[src/rtl/uart_cmd_rx.sv]
// 8N1 UART receiver producing a held command byte with a one-cycle strobe.
// Framing errors pulse frame_err and leave cmd untouched.
module uart_cmd_rx #(
  parameter int unsigned CLK_FREQ = 50_000_000,
  parameter int unsigned BAUD     = 115200
) (
  input  logic       clk,
  input  logic       rst_n,
  input  logic       rx,
  output logic [7:0] cmd,
  output logic       cmd_valid,
  output logic       frame_err,
  output logic       busy
);

  localparam int unsigned N    = CLK_FREQ / BAUD;
  localparam int unsigned HALF = N / 2;
  localparam int unsigned CW   = $clog2(N);

  localparam logic [CW-1:0] CntFull = CW'(N - 1);
  localparam logic [CW-1:0] CntHalf = CW'(HALF - 1);

  typedef enum logic [2:0] {
    StIdle,
    StStart,
    StData,
    StStop,
    StBreak
  } state_e;

  state_e          state_q;
  logic [CW-1:0]   cnt_q;
  logic [2:0]      bidx_q;
  logic [7:0]      sr_q;
  logic            sync1_q;
  logic            rx_s;

  always_ff @(posedge clk or negedge rst_n) begin
    if (!rst_n) begin
      sync1_q <= 1'b1;
      rx_s    <= 1'b1;
    end else begin
      sync1_q <= rx;
      rx_s    <= sync1_q;
    end
  end

  always_ff @(posedge clk or negedge rst_n) begin
    if (!rst_n) begin
      state_q   <= StIdle;
      cnt_q     <= '0;
      bidx_q    <= '0;
      sr_q      <= '0;
      cmd       <= 8'h00;
      cmd_valid <= 1'b0;
      frame_err <= 1'b0;
    end else begin
      cmd_valid <= 1'b0;
      frame_err <= 1'b0;
      unique case (state_q)
        StIdle: begin
          if (!rx_s) begin
            state_q <= StStart;
            cnt_q   <= '0;
          end
        end
        StStart: begin
          // Half-bit wait puts every later sample in the middle of its bit
          if (cnt_q == CntHalf) begin
            if (!rx_s) begin
              state_q <= StData;
              cnt_q   <= '0;
              bidx_q  <= '0;
            end else begin
              state_q <= StIdle;
            end
          end else begin
            cnt_q <= cnt_q + 1'b1;
          end
        end
        StData: begin
          if (cnt_q == CntFull) begin
            sr_q  <= {rx_s, sr_q[7:1]};
            cnt_q <= '0;
            if (bidx_q == 3'd7) begin
              state_q <= StStop;
            end else begin
              bidx_q <= bidx_q + 1'b1;
            end
          end else begin
            cnt_q <= cnt_q + 1'b1;
          end
        end
        StStop: begin
          if (cnt_q == CntFull) begin
            cnt_q <= '0;
            if (rx_s) begin
              cmd       <= sr_q;
              cmd_valid <= 1'b1;
              state_q   <= StIdle;
            end else begin
              frame_err <= 1'b1;
              state_q   <= StBreak;
            end
          end else begin
            cnt_q <= cnt_q + 1'b1;
          end
        end
        StBreak: begin
          // Hold off until the line recovers so a break is not read as 0x00 frames
          if (rx_s) begin
            state_q <= StIdle;
          end
        end
        default: state_q <= StIdle;
      endcase
    end
  end

  assign busy = (state_q != StIdle);

endmodule

[config.mk]
export PLATFORM = asap7
export DESIGN_NAME = uart_cmd_rx
export DESIGN_NICKNAME = d
export VERILOG_FILES = /design/src/rtl/uart_cmd_rx.sv
export SDC_FILE = /design/constraint.sdc
export NUM_CORES = 1
export LEC_CHECK = 0
export ABC_AREA = 0
export BUFFER_PORTS_ARGS = -buffer_cell BUFx2_ASAP7_75t_R
export CORE_UTILIZATION = 37
export CORNER = WC
export DETAILED_ROUTE_END_ITERATION = 16
export HOLD_SLACK_MARGIN = 12.0
export PLACE_DENSITY_LB_ADDON = 0.1
export SLEW_MARGIN = 20
export SYNTH_ARGS = -nofsm -noshare
export SYNTH_HDL_FRONTEND = slang
export SYNTH_SLANG_ARGS = --single-unit
export TNS_END_PERCENT = 50
[constraint.sdc]
# times in ps, capacitances in fF
create_clock -name clk -period 490 [get_ports clk]
set_clock_uncertainty 10 [all_clocks]
set_input_delay 24.5 -clock clk [delete_from_list [all_inputs] [get_ports clk]]
set_output_delay 24.5 -clock clk [all_outputs]
set_load 1 [all_outputs]
[asap7_excerpts/config.mk]
# Some lines of asap7/config.mk
# A value set with ?= is a default, which the design's own settings replace.
export DONT_USE_CELLS          = *x1p*_ASAP7* *xp*_ASAP7*
export DONT_USE_CELLS          += SDF* ICG*
export PLACE_DENSITY ?= 0.60
export MIN_ROUTING_LAYER       ?= M2
export MIN_CLK_ROUTING_LAYER   ?= M4
export MAX_ROUTING_LAYER       ?= M7
[asap7_excerpts/tech.lef]
# Some lines of asap7/lef/asap7_tech_1x_201209.lef
LAYER M2
  TYPE ROUTING ;
  DIRECTION HORIZONTAL ;
  WIDTH 0.018 ;
  PITCH 0.045 0.036 ;
END M2
LAYER M3
  TYPE ROUTING ;
  DIRECTION VERTICAL ;
  PITCH 0.036 ;
  WIDTH 0.018 ;
END M3
LAYER M4
  TYPE ROUTING ;
  DIRECTION HORIZONTAL ;
  PITCH 0.048 ;
  WIDTH 0.024 ;
END M4
LAYER M5
  TYPE ROUTING ;
  DIRECTION VERTICAL ;
  PITCH 0.048 ;
  WIDTH 0.024 ;
END M5
LAYER M6
  TYPE ROUTING ;
  DIRECTION HORIZONTAL ;
  PITCH 0.064 ;
  WIDTH 0.032 ;
END M6
LAYER M7
  TYPE ROUTING ;
  DIRECTION VERTICAL ;
  PITCH 0.064 ;
  WIDTH 0.032 ;
  TYPE ROUTING ;
  DIRECTION VERTICAL ;
END M7
# Some lines of asap7/lef/asap7sc7p5t_28_R_1x_220121a.lef
SITE asap7sc7p5t
  CLASS CORE ;
  SIZE 0.054 BY 0.270 ;
END asap7sc7p5t
[asap7_excerpts/setRC.tcl]
# Some lines of asap7/setRC.tcl
# kohm/um and fF/um, for estimates until the routed wires are extracted.
set_layer_rc -layer M2 -resistance 4.62311E-02 -capacitance 1.84542E-01
set_layer_rc -layer M3 -resistance 3.63251E-02 -capacitance 1.53955E-01
set_layer_rc -layer M4 -resistance 2.03083E-02 -capacitance 1.89434E-01
set_layer_rc -layer M5 -resistance 1.93005E-02 -capacitance 1.71593E-01
set_layer_rc -layer M6 -resistance 1.18619E-02 -capacitance 1.76146E-01
set_layer_rc -layer M7 -resistance 1.25311E-02 -capacitance 1.47030E-01
set_wire_rc -signal -resistance 3.23151E-02 -capacitance 1.73323E-01
set_wire_rc -clock -resistance 5.13971E-02 -capacitance 1.44549E-01
[asap7_excerpts/cells.lib]
/* An excerpt, not the whole library; the values are those that the flow read. Cells: for some kinds
   of gate, the type with the most instances after synthesis. Some cells of the worst setup path
   after synthesis are included. Some of that path's arcs have their delay table, with only the
   index points near the path's slews and loads. Where several tables fit an arc's edges, the
   slowest sets its delay; tables that set no delay on this path are left out. Further tables are
   examples, with their first few index points only. Units and nominal conditions, the same in each
   file, are given once. Other cells, attributes and tables are omitted. */
/* asap7/lib/NLDM/asap7sc7p5t_INVBUF_RVT_SS_nldm_220122.lib.gz */
library (asap7sc7p5t_INVBUF_RVT_SS_nldm_211120) {
  delay_model : table_lookup;
  capacitive_load_unit (1,ff);
  leakage_power_unit : "1pW";
  time_unit : "1ps";
  voltage_unit : "1V";
  input_threshold_pct_fall : 50;
  input_threshold_pct_rise : 50;
  nom_temperature : 100;
  nom_voltage : 0.63;
  output_threshold_pct_fall : 50;
  output_threshold_pct_rise : 50;
  slew_lower_threshold_pct_fall : 10;
  slew_lower_threshold_pct_rise : 10;
  slew_upper_threshold_pct_fall : 90;
  slew_upper_threshold_pct_rise : 90;
  operating_conditions (PVT_0P63V_100C) {
    process : 1;
    temperature : 100;
    voltage : 0.63;
  }
  lu_table_template (delay_template_7x7_x1) {
    variable_1 : input_net_transition;
    variable_2 : total_output_net_capacitance;
  }
  cell (BUFx3_ASAP7_75t_R) {
    area : 0.08748;
    pin (Y) {
      direction : output;
      function : "A";
      max_capacitance : 92.16;
      timing () {
        related_pin : "A";
        timing_sense : positive_unate;
        timing_type : combinational;
        cell_fall (delay_template_7x7_x1) {
          index_1 ("5, 10, 20");
          index_2 ("1.44, 2.88, 5.76");
          values ( \
            "24.8193, 28.1881, 33.8516", \
            "26.432, 29.8185, 35.4588", \
            "30.0864, 33.4763, 39.1304" \
          );
        }
      }
    }
    pin (A) {
      direction : input;
      capacitance : 0.587707;
    }
  }
  cell (INVx1_ASAP7_75t_R) {
    area : 0.04374;
    leakage_power () {
      value : 707.158;
    }
    pin (Y) {
      direction : output;
      function : "!A";
      max_capacitance : 46.08;
    }
    pin (A) {
      direction : input;
      capacitance : 0.578766;
    }
  }
}
/* asap7/lib/NLDM/asap7sc7p5t_OA_RVT_SS_nldm_211120.lib.gz */
library (asap7sc7p5t_OA_RVT_SS_nldm_211120) {
  lu_table_template (delay_template_7x7_x1) {
    variable_1 : input_net_transition;
    variable_2 : total_output_net_capacitance;
  }
  cell (OAI21x1_ASAP7_75t_R) {
    area : 0.11664;
    pin (Y) {
      direction : output;
      function : "(!A1 * !A2) + (!B)";
      max_capacitance : 46.08;
      timing () {
        related_pin : "B";
        timing_sense : negative_unate;
        timing_type : combinational;
        when : "(!A1 * A2)";
        cell_rise (delay_template_7x7_x1) {
          index_1 ("20, 40, 80");
          index_2 ("0.72, 1.44");
          values ( \
            "13.127, 16.0985", \
            "17.3281, 21.4782", \
            "22.5273, 28.4069" \
          );
        }
      }
    }
    pin (A1) {
      direction : input;
      capacitance : 1.02824;
    }
    pin (A2) {
      direction : input;
      capacitance : 0.874367;
    }
    pin (B) {
      direction : input;
      capacitance : 1.16756;
    }
  }
}
/* asap7/lib/NLDM/asap7sc7p5t_SEQ_RVT_SS_nldm_220123.lib */
library (asap7sc7p5t_SEQ_RVT_SS_nldm_220123) {
  lu_table_template (delay_template_7x7) {
    variable_1 : input_net_transition;
    variable_2 : total_output_net_capacitance;
  }
  power_lut_template (passive_power_template_7x1) {
    variable_1 : input_transition_time;
  }
  cell (DFFASRHQNx1_ASAP7_75t_R) {
    area : 0.37908;
    leakage_power () {
      value : 4004.39;
    }
    pin (QN) {
      direction : output;
      function : "IQN";
      max_capacitance : 46.08;
      timing () {
        related_pin : "CLK";
        timing_sense : non_unate;
        timing_type : rising_edge;
        cell_fall (delay_template_7x7) {
          index_1 ("5, 10");
          index_2 ("1.44, 2.88, 5.76");
          values ( \
            "89.6984, 103.894, 124.444", \
            "91.5516, 105.75, 126.286" \
          );
        }
      }
    }
    pin (CLK) {
      direction : input;
      capacitance : 0.433982;
      internal_power () {
        when : "(!D * !RESETN * !SETN * !QN)";
        rise_power (passive_power_template_7x1) {
          index_1 ("5, 10");
          values ( \
            "0.212268, 0.210696" \
          );
        }
      }
    }
    pin (D) {
      direction : input;
      capacitance : 0.527811;
    }
    pin (RESETN) {
      direction : input;
      capacitance : 0.704025;
    }
    pin (SETN) {
      direction : input;
      capacitance : 1.02641;
    }
    ff (IQN,IQNN) {
      clear : "!SETN";
      clocked_on : "CLK";
      next_state : "!D";
      preset : "!RESETN";
    }
  }
}
/* asap7/lib/NLDM/asap7sc7p5t_SIMPLE_RVT_SS_nldm_211120.lib.gz */
library (asap7sc7p5t_SIMPLE_RVT_SS_nldm_211120) {
  lu_table_template (delay_template_7x7_x1) {
    variable_1 : input_net_transition;
    variable_2 : total_output_net_capacitance;
  }
  power_lut_template (power_template_7x7_x1) {
    variable_1 : input_transition_time;
    variable_2 : total_output_net_capacitance;
  }
  cell (NAND2x1_ASAP7_75t_R) {
    area : 0.08748;
    leakage_power () {
      value : 1019.9;
    }
    pin (Y) {
      direction : output;
      function : "(!A) + (!B)";
      max_capacitance : 46.08;
      internal_power () {
        related_pin : "B";
        rise_power (power_template_7x7_x1) {
          index_1 ("5, 10");
          index_2 ("0.72, 1.44, 2.88");
          values ( \
            "0.154834, 0.159677, 0.1632", \
            "0.148475, 0.154539, 0.158739" \
          );
        }
      }
    }
    pin (A) {
      direction : input;
      capacitance : 0.924899;
    }
    pin (B) {
      direction : input;
      capacitance : 0.924444;
    }
  }
  cell (OR2x2_ASAP7_75t_R) {
    area : 0.08748;
    pin (Y) {
      direction : output;
      function : "(A) + (B)";
      max_capacitance : 92.16;
      timing () {
        related_pin : "B";
        timing_sense : positive_unate;
        timing_type : combinational;
        cell_fall (delay_template_7x7_x1) {
          index_1 ("40, 80, 160");
          index_2 ("1.44, 2.88, 5.76");
          values ( \
            "45.0362, 50.2291, 58.7949", \
            "54.9314, 60.3567, 69.2034", \
            "68.0099, 73.7412, 82.8681" \
          );
        }
      }
    }
    pin (A) {
      direction : input;
      capacitance : 0.473034;
    }
    pin (B) {
      direction : input;
      capacitance : 0.486821;
    }
  }
  cell (OR3x1_ASAP7_75t_R) {
    area : 0.08748;
    pin (Y) {
      direction : output;
      function : "(A) + (B) + (C)";
      max_capacitance : 46.08;
      timing () {
        related_pin : "A";
        timing_sense : positive_unate;
        timing_type : combinational;
        cell_fall (delay_template_7x7_x1) {
          index_1 ("10, 20");
          index_2 ("1.44, 2.88, 5.76");
          values ( \
            "46.5391, 55.5728, 71.062", \
            "48.7517, 57.772, 73.2835" \
          );
        }
      }
      timing () {
        related_pin : "B";
        timing_sense : positive_unate;
        timing_type : combinational;
        cell_fall (delay_template_7x7_x1) {
          index_1 ("20, 40");
          index_2 ("0.72, 1.44");
          values ( \
            "45.6194, 51.1394", \
            "49.9718, 55.5064" \
          );
        }
      }
    }
    pin (A) {
      direction : input;
      capacitance : 0.549179;
    }
    pin (B) {
      direction : input;
      capacitance : 0.510903;
    }
    pin (C) {
      direction : input;
      capacitance : 0.511424;
    }
  }
  cell (OR4x1_ASAP7_75t_R) {
    area : 0.10206;
    pin (Y) {
      direction : output;
      function : "(A) + (B) + (C) + (D)";
      max_capacitance : 46.08;
      timing () {
        related_pin : "C";
        timing_sense : positive_unate;
        timing_type : combinational;
        cell_fall (delay_template_7x7_x1) {
          index_1 ("10, 20, 40");
          index_2 ("0.72, 1.44, 2.88");
          values ( \
            "56.8317, 63.1459, 73.2411", \
            "58.7006, 65.0076, 75.1061", \
            "62.1578, 68.4598, 78.5703" \
          );
        }
      }
    }
    pin (A) {
      direction : input;
      capacitance : 0.553988;
    }
    pin (B) {
      direction : input;
      capacitance : 0.50988;
    }
    pin (C) {
      direction : input;
      capacitance : 0.505853;
    }
    pin (D) {
      direction : input;
      capacitance : 0.524946;
    }
  }
}
-- Use of the excerpt's cells after synthesis
- instances and area (library cell ; number ; area of all instances (um2)):
    DFFASRHQNx1 ; 35 ; 13.268
    INVx1 ; 27 ; 1.181
    NAND2x1 ; 18 ; 1.575
    OR2x2 ; 8 ; 0.700
    OR4x1 ; 6 ; 0.612
    BUFx3 ; 5 ; 0.437
    OR3x1 ; 5 ; 0.437
    OAI21x1 ; 3 ; 0.350
    other types (23) ; 106 ; 11.241
    total ; 213 ; 29.802

-- Slew, load and delay along the worst setup path after synthesis
No wires, ideal clock.
- kind: register to register
- clock arrival at the launching flip-flop: 0.0 ps
- arc by arc (library cell ; pins ; edges ; input slew (ps) ; load (fF) ; arc delay (ps)):
    DFFASRHQNx1 ; CLK->QN ; rise->fall ; 0.0 ; 4.52 ; 113.8
    OR2x2 ; B->Y ; fall->fall ; 75.5 ; 1.06 ; 52.4
    OR3x1 ; A->Y ; fall->fall ; 17.9 ; 2.90 ; 57.4
    OR3x1 ; B->Y ; fall->fall ; 40.0 ; 0.59 ; 48.9
    BUFx3 ; A->Y ; fall->fall ; 17.7 ; 5.41 ; 37.6
    OR4x1 ; C->Y ; fall->fall ; 25.3 ; 1.17 ; 63.5
    OAI21x1 ; B->Y ; fall->rise ; 27.8 ; 0.53 ; 13.8
- data arrival time: 387.5 ps
- required time: 441.5 ps
- slack: 54.1 ps

==> impl_metrics.toml <==
[worst_setup_path]
crit_chain = "OR2x2, OR3x1, OR3x1, BUFx2, AND2x2, AOI21x1"
crit_buf_inv = 1
critPathTopFamily = "simple AND/OR/NAND/NOR gates"
cp.required_ps = 531
end_kind = "flip-flop"
startpoint_type = "flip-flop"
path_class = "reg -> reg"
critPathMaxStageDelay_ps = 137
critPathSlowestCell = "DFFASRHQNx1"
worstPathMaxFanout = 9
crit_top_cell = "OR3x1"
critical_path_arrival_ps = 499

[sta]
slew_headroom_pct = 29.5
clock.fmax_mhz = 2180
slew_viol_final = 0
period_minus_slack_ps = 458
setup_violations = 0
tightest_slew_ps = 226
tns_ps = 0
fin_crit_sh_pct = 93.5
rsz0062_at_grt = "no"
hold_viol = 0

[route]
drc_errors = 0
viasPerCell = 6.29
vias = 2137
wl_m4_um = 31
routed-wl-m3_um = 263
drt-initial-drc-count = 95
ant_nets = 0
wirelength_um = 560
drt-wirelength-per-cell_um = 1.65
first_pass_iters = 3
top_layer_used = "M5"
wl_m2_um = 254

[floorplan]
io_pins = 14
floorplan.die.height_um = 11.0
initial_core_util_pct = 38.7
fp.dieW_um = 11.0
coreArea_um2 = 77.0
rows = 32
dieArea_um2 = 120

[job]
maxCapViolCount = 0

[power_and_ir_drop]
power_density_nw_per_um2 = 2420
p_total_w = 0.0000850
vdd.ir_drop.worst_v = 0.00129
p_leak_nw = 402

[synth]
syn_inst = 213
syn_area_per_cell_um2 = 0.140
yosysWarnings = 1
yosysSeqAreaShare_pct = 44.5
yosys.area.top_type_share_pct = 44.5
ys_ff_latch = 35
synth_cell_types = 31
synthFlopType = "DFFASRHQNx1"
yosysMostFrequentCell = "DFFASRHQNx1"
synth.largest_area_cell = "DFFASRHQNx1"
synth_fa_ha_area_share_pct = 0
synthXorXnorAreaFrac_pct = 1.66
yosys.area_share.simple_pct = 26.1
synth_comb_area_leader = "simple AND/OR/NAND/NOR gates"
synth_compound_area_share_pct = 19.5
async_reset_ff_share_pct = 100
synth_area_leaders = "DFFASRHQNx1 45%, NAND2x1 5.3%, OA21x2 4.5%"
synth_area_um2 = 29.8
ys_top_cells_by_count = "35 x DFFASRHQNx1, 27 x INVx1, 18 x NAND2x1"

[layout]
fin_util_pct = 45.7
multi_input_area_um2 = 14.1
syn_to_final_growth_pct = 18.1
layout.nets = 278
drive_gt1_share_pct = 31.2
insertedDiodeCount = 0
seq_area_um2 = 13.3
fillers = 426

[clock_network]
worstSkewPairLatency_ps = 81
cts_tree = "built"
cts_max_level = 2
clk_pin_slew_worst_paths_ps = 54
root_buffer = "BUFx2"
cts_buffer_depth = 2
cts.sinks = 35
cts_buffers = 5

[place]
hpwl_um = 398
port_buffers = 13
gp_congestion = 0.573

[global_route]
grt_max_degree = 34
grt_pass1_vias = 1901
overflow = 0
grt_use_total_pct = 5.93
grt_pass1_wl_um = 921

[worst_hold_path]
hp-class = "in -> async"

[run_status]
status = "finished, final reports clean"
==> where the power goes <==
group          leakage [nW]  switching (W)   total (W)  internal [W]
logic                   322     0.00000347  0.00000506    0.00000126
registers              68.2   0.0000000767   0.0000385     0.0000383
clock network          11.8      0.0000247   0.0000414     0.0000167
total                   402      0.0000282   0.0000850     0.0000563
==> kinds of logic (layout without fill, tap and decap cells) <==
group           after synthesis  count (layout)
simple gates                 82              82
compound gates               52              52
buf+inv                      40              69
flops                        35              35
xor+xnor                      3               3
other cells                   1              35
==> cells in the final DEF, fill, tap and decap left out, types with 3 or more instances in the layout <==
| master | instances |
|---|---|
| TIEHIx1 | 35 |
| OR4x1 | 6 |
| AND5x1 | 6 |
| BUFx2 | 38 |
| AND2x2 | 15 |
| OR3x1 | 5 |
| OR2x2 | 8 |
| AND3x1 | 10 |
| OA21x2 | 13 |
| AO221x1 | 3 |
| OAI21x1 | 3 |
| AOI21x1 | 9 |
| DFFASRHQNx1 | 35 |
| AO21x1 | 13 |
| AO32x1 | 4 |
| INVx1 | 27 |
| NOR2x1 | 6 |
| NAND2x1 | 18 |
| AND4x1 | 4 |
==> routing by layer <==
layer,vias to the layer above,GRT usage (%)
M7,-,0
M6,0,0
M5,0,1.58
M4,11,1.62
M3,80,11.2
M2,1227,14.5
M1,819,-
==> cell type report <==
| cell class | count | area share (%) |
|---|---|---|
| tie | 35 | 4.35 |
| inverter | 27 | 3.36 |
| timing repair buffer | 34 | 7.17 |
| clock buffer | 6 | 1.62 |
| clock inverter | 2 | 0.497 |
| sequential | 35 | 37.7 |
| multi-input combinational | 137 | 40.0 |
| tap | 64 | 5.30 |
==> path summary, 6_finish.rpt <==
| check | startpoint | to | slack (ps) | cells after the start |
|---|---|---|---|---|
| setup / recovery | cnt_q[0]$_DFFE_PN0P_ | sr_q[5]$_DFFE_PN0P_ | 32 | 6 |
| hold / removal | rst_n | rx_s$_DFF_PN1_ | 25 | 6 |
| setup reg to reg | cnt_q[0]$_DFFE_PN0P_ | sr_q[5]$_DFFE_PN0P_ | 32 | 6 |
| hold reg to reg | sync1_q$_DFF_PN1_ | rx_s$_DFF_PN1_ | 57 | 1 |
| max in group asynchronous | rst_n | cnt_q[8]$_DFFE_PN0P_ | 323 | 6 |
| min in group clk | rx | sync1_q$_DFF_PN1_ | 30 | 5 |
==> registers in the layout, summed over array words and instances, names as in the netlist <==
signal	flops
frame_err	1
cmd	8
sync1_q	1
sr_q	8
cnt_q	9
state_q	3
cmd_valid	1
rx_s	1
bidx_q	3
==> what timing repair did <==
action	in CTS	in global routing
hold endpoints to repair	34	0
setup buffers	0	0
gates resized for setup	0	0
hold buffers	10	0
==> tightest hold or removal path, stage by stage <==
cell and delay (ps):
BUFx2 19, BUFx2 23, BUFx2 23, BUFx2 23, BUFx2 26, BUFx2 30
==> metrics by stage <==
stage	hold WS [ps]	instance area (um^2)	setup slack (ps)	cells
final	25.2	35.2	31.9	340
after global routing	21.8	35.2	13.7	340
after CTS	23.3	35.2	30.0	340
after detailed placement	21.4	33.7	38.9	322
after global placement	21.5	33.7	40.6	322
after floorplan	-28.3	31.3	54.1	247
Power figures use the tool's default switching activity.
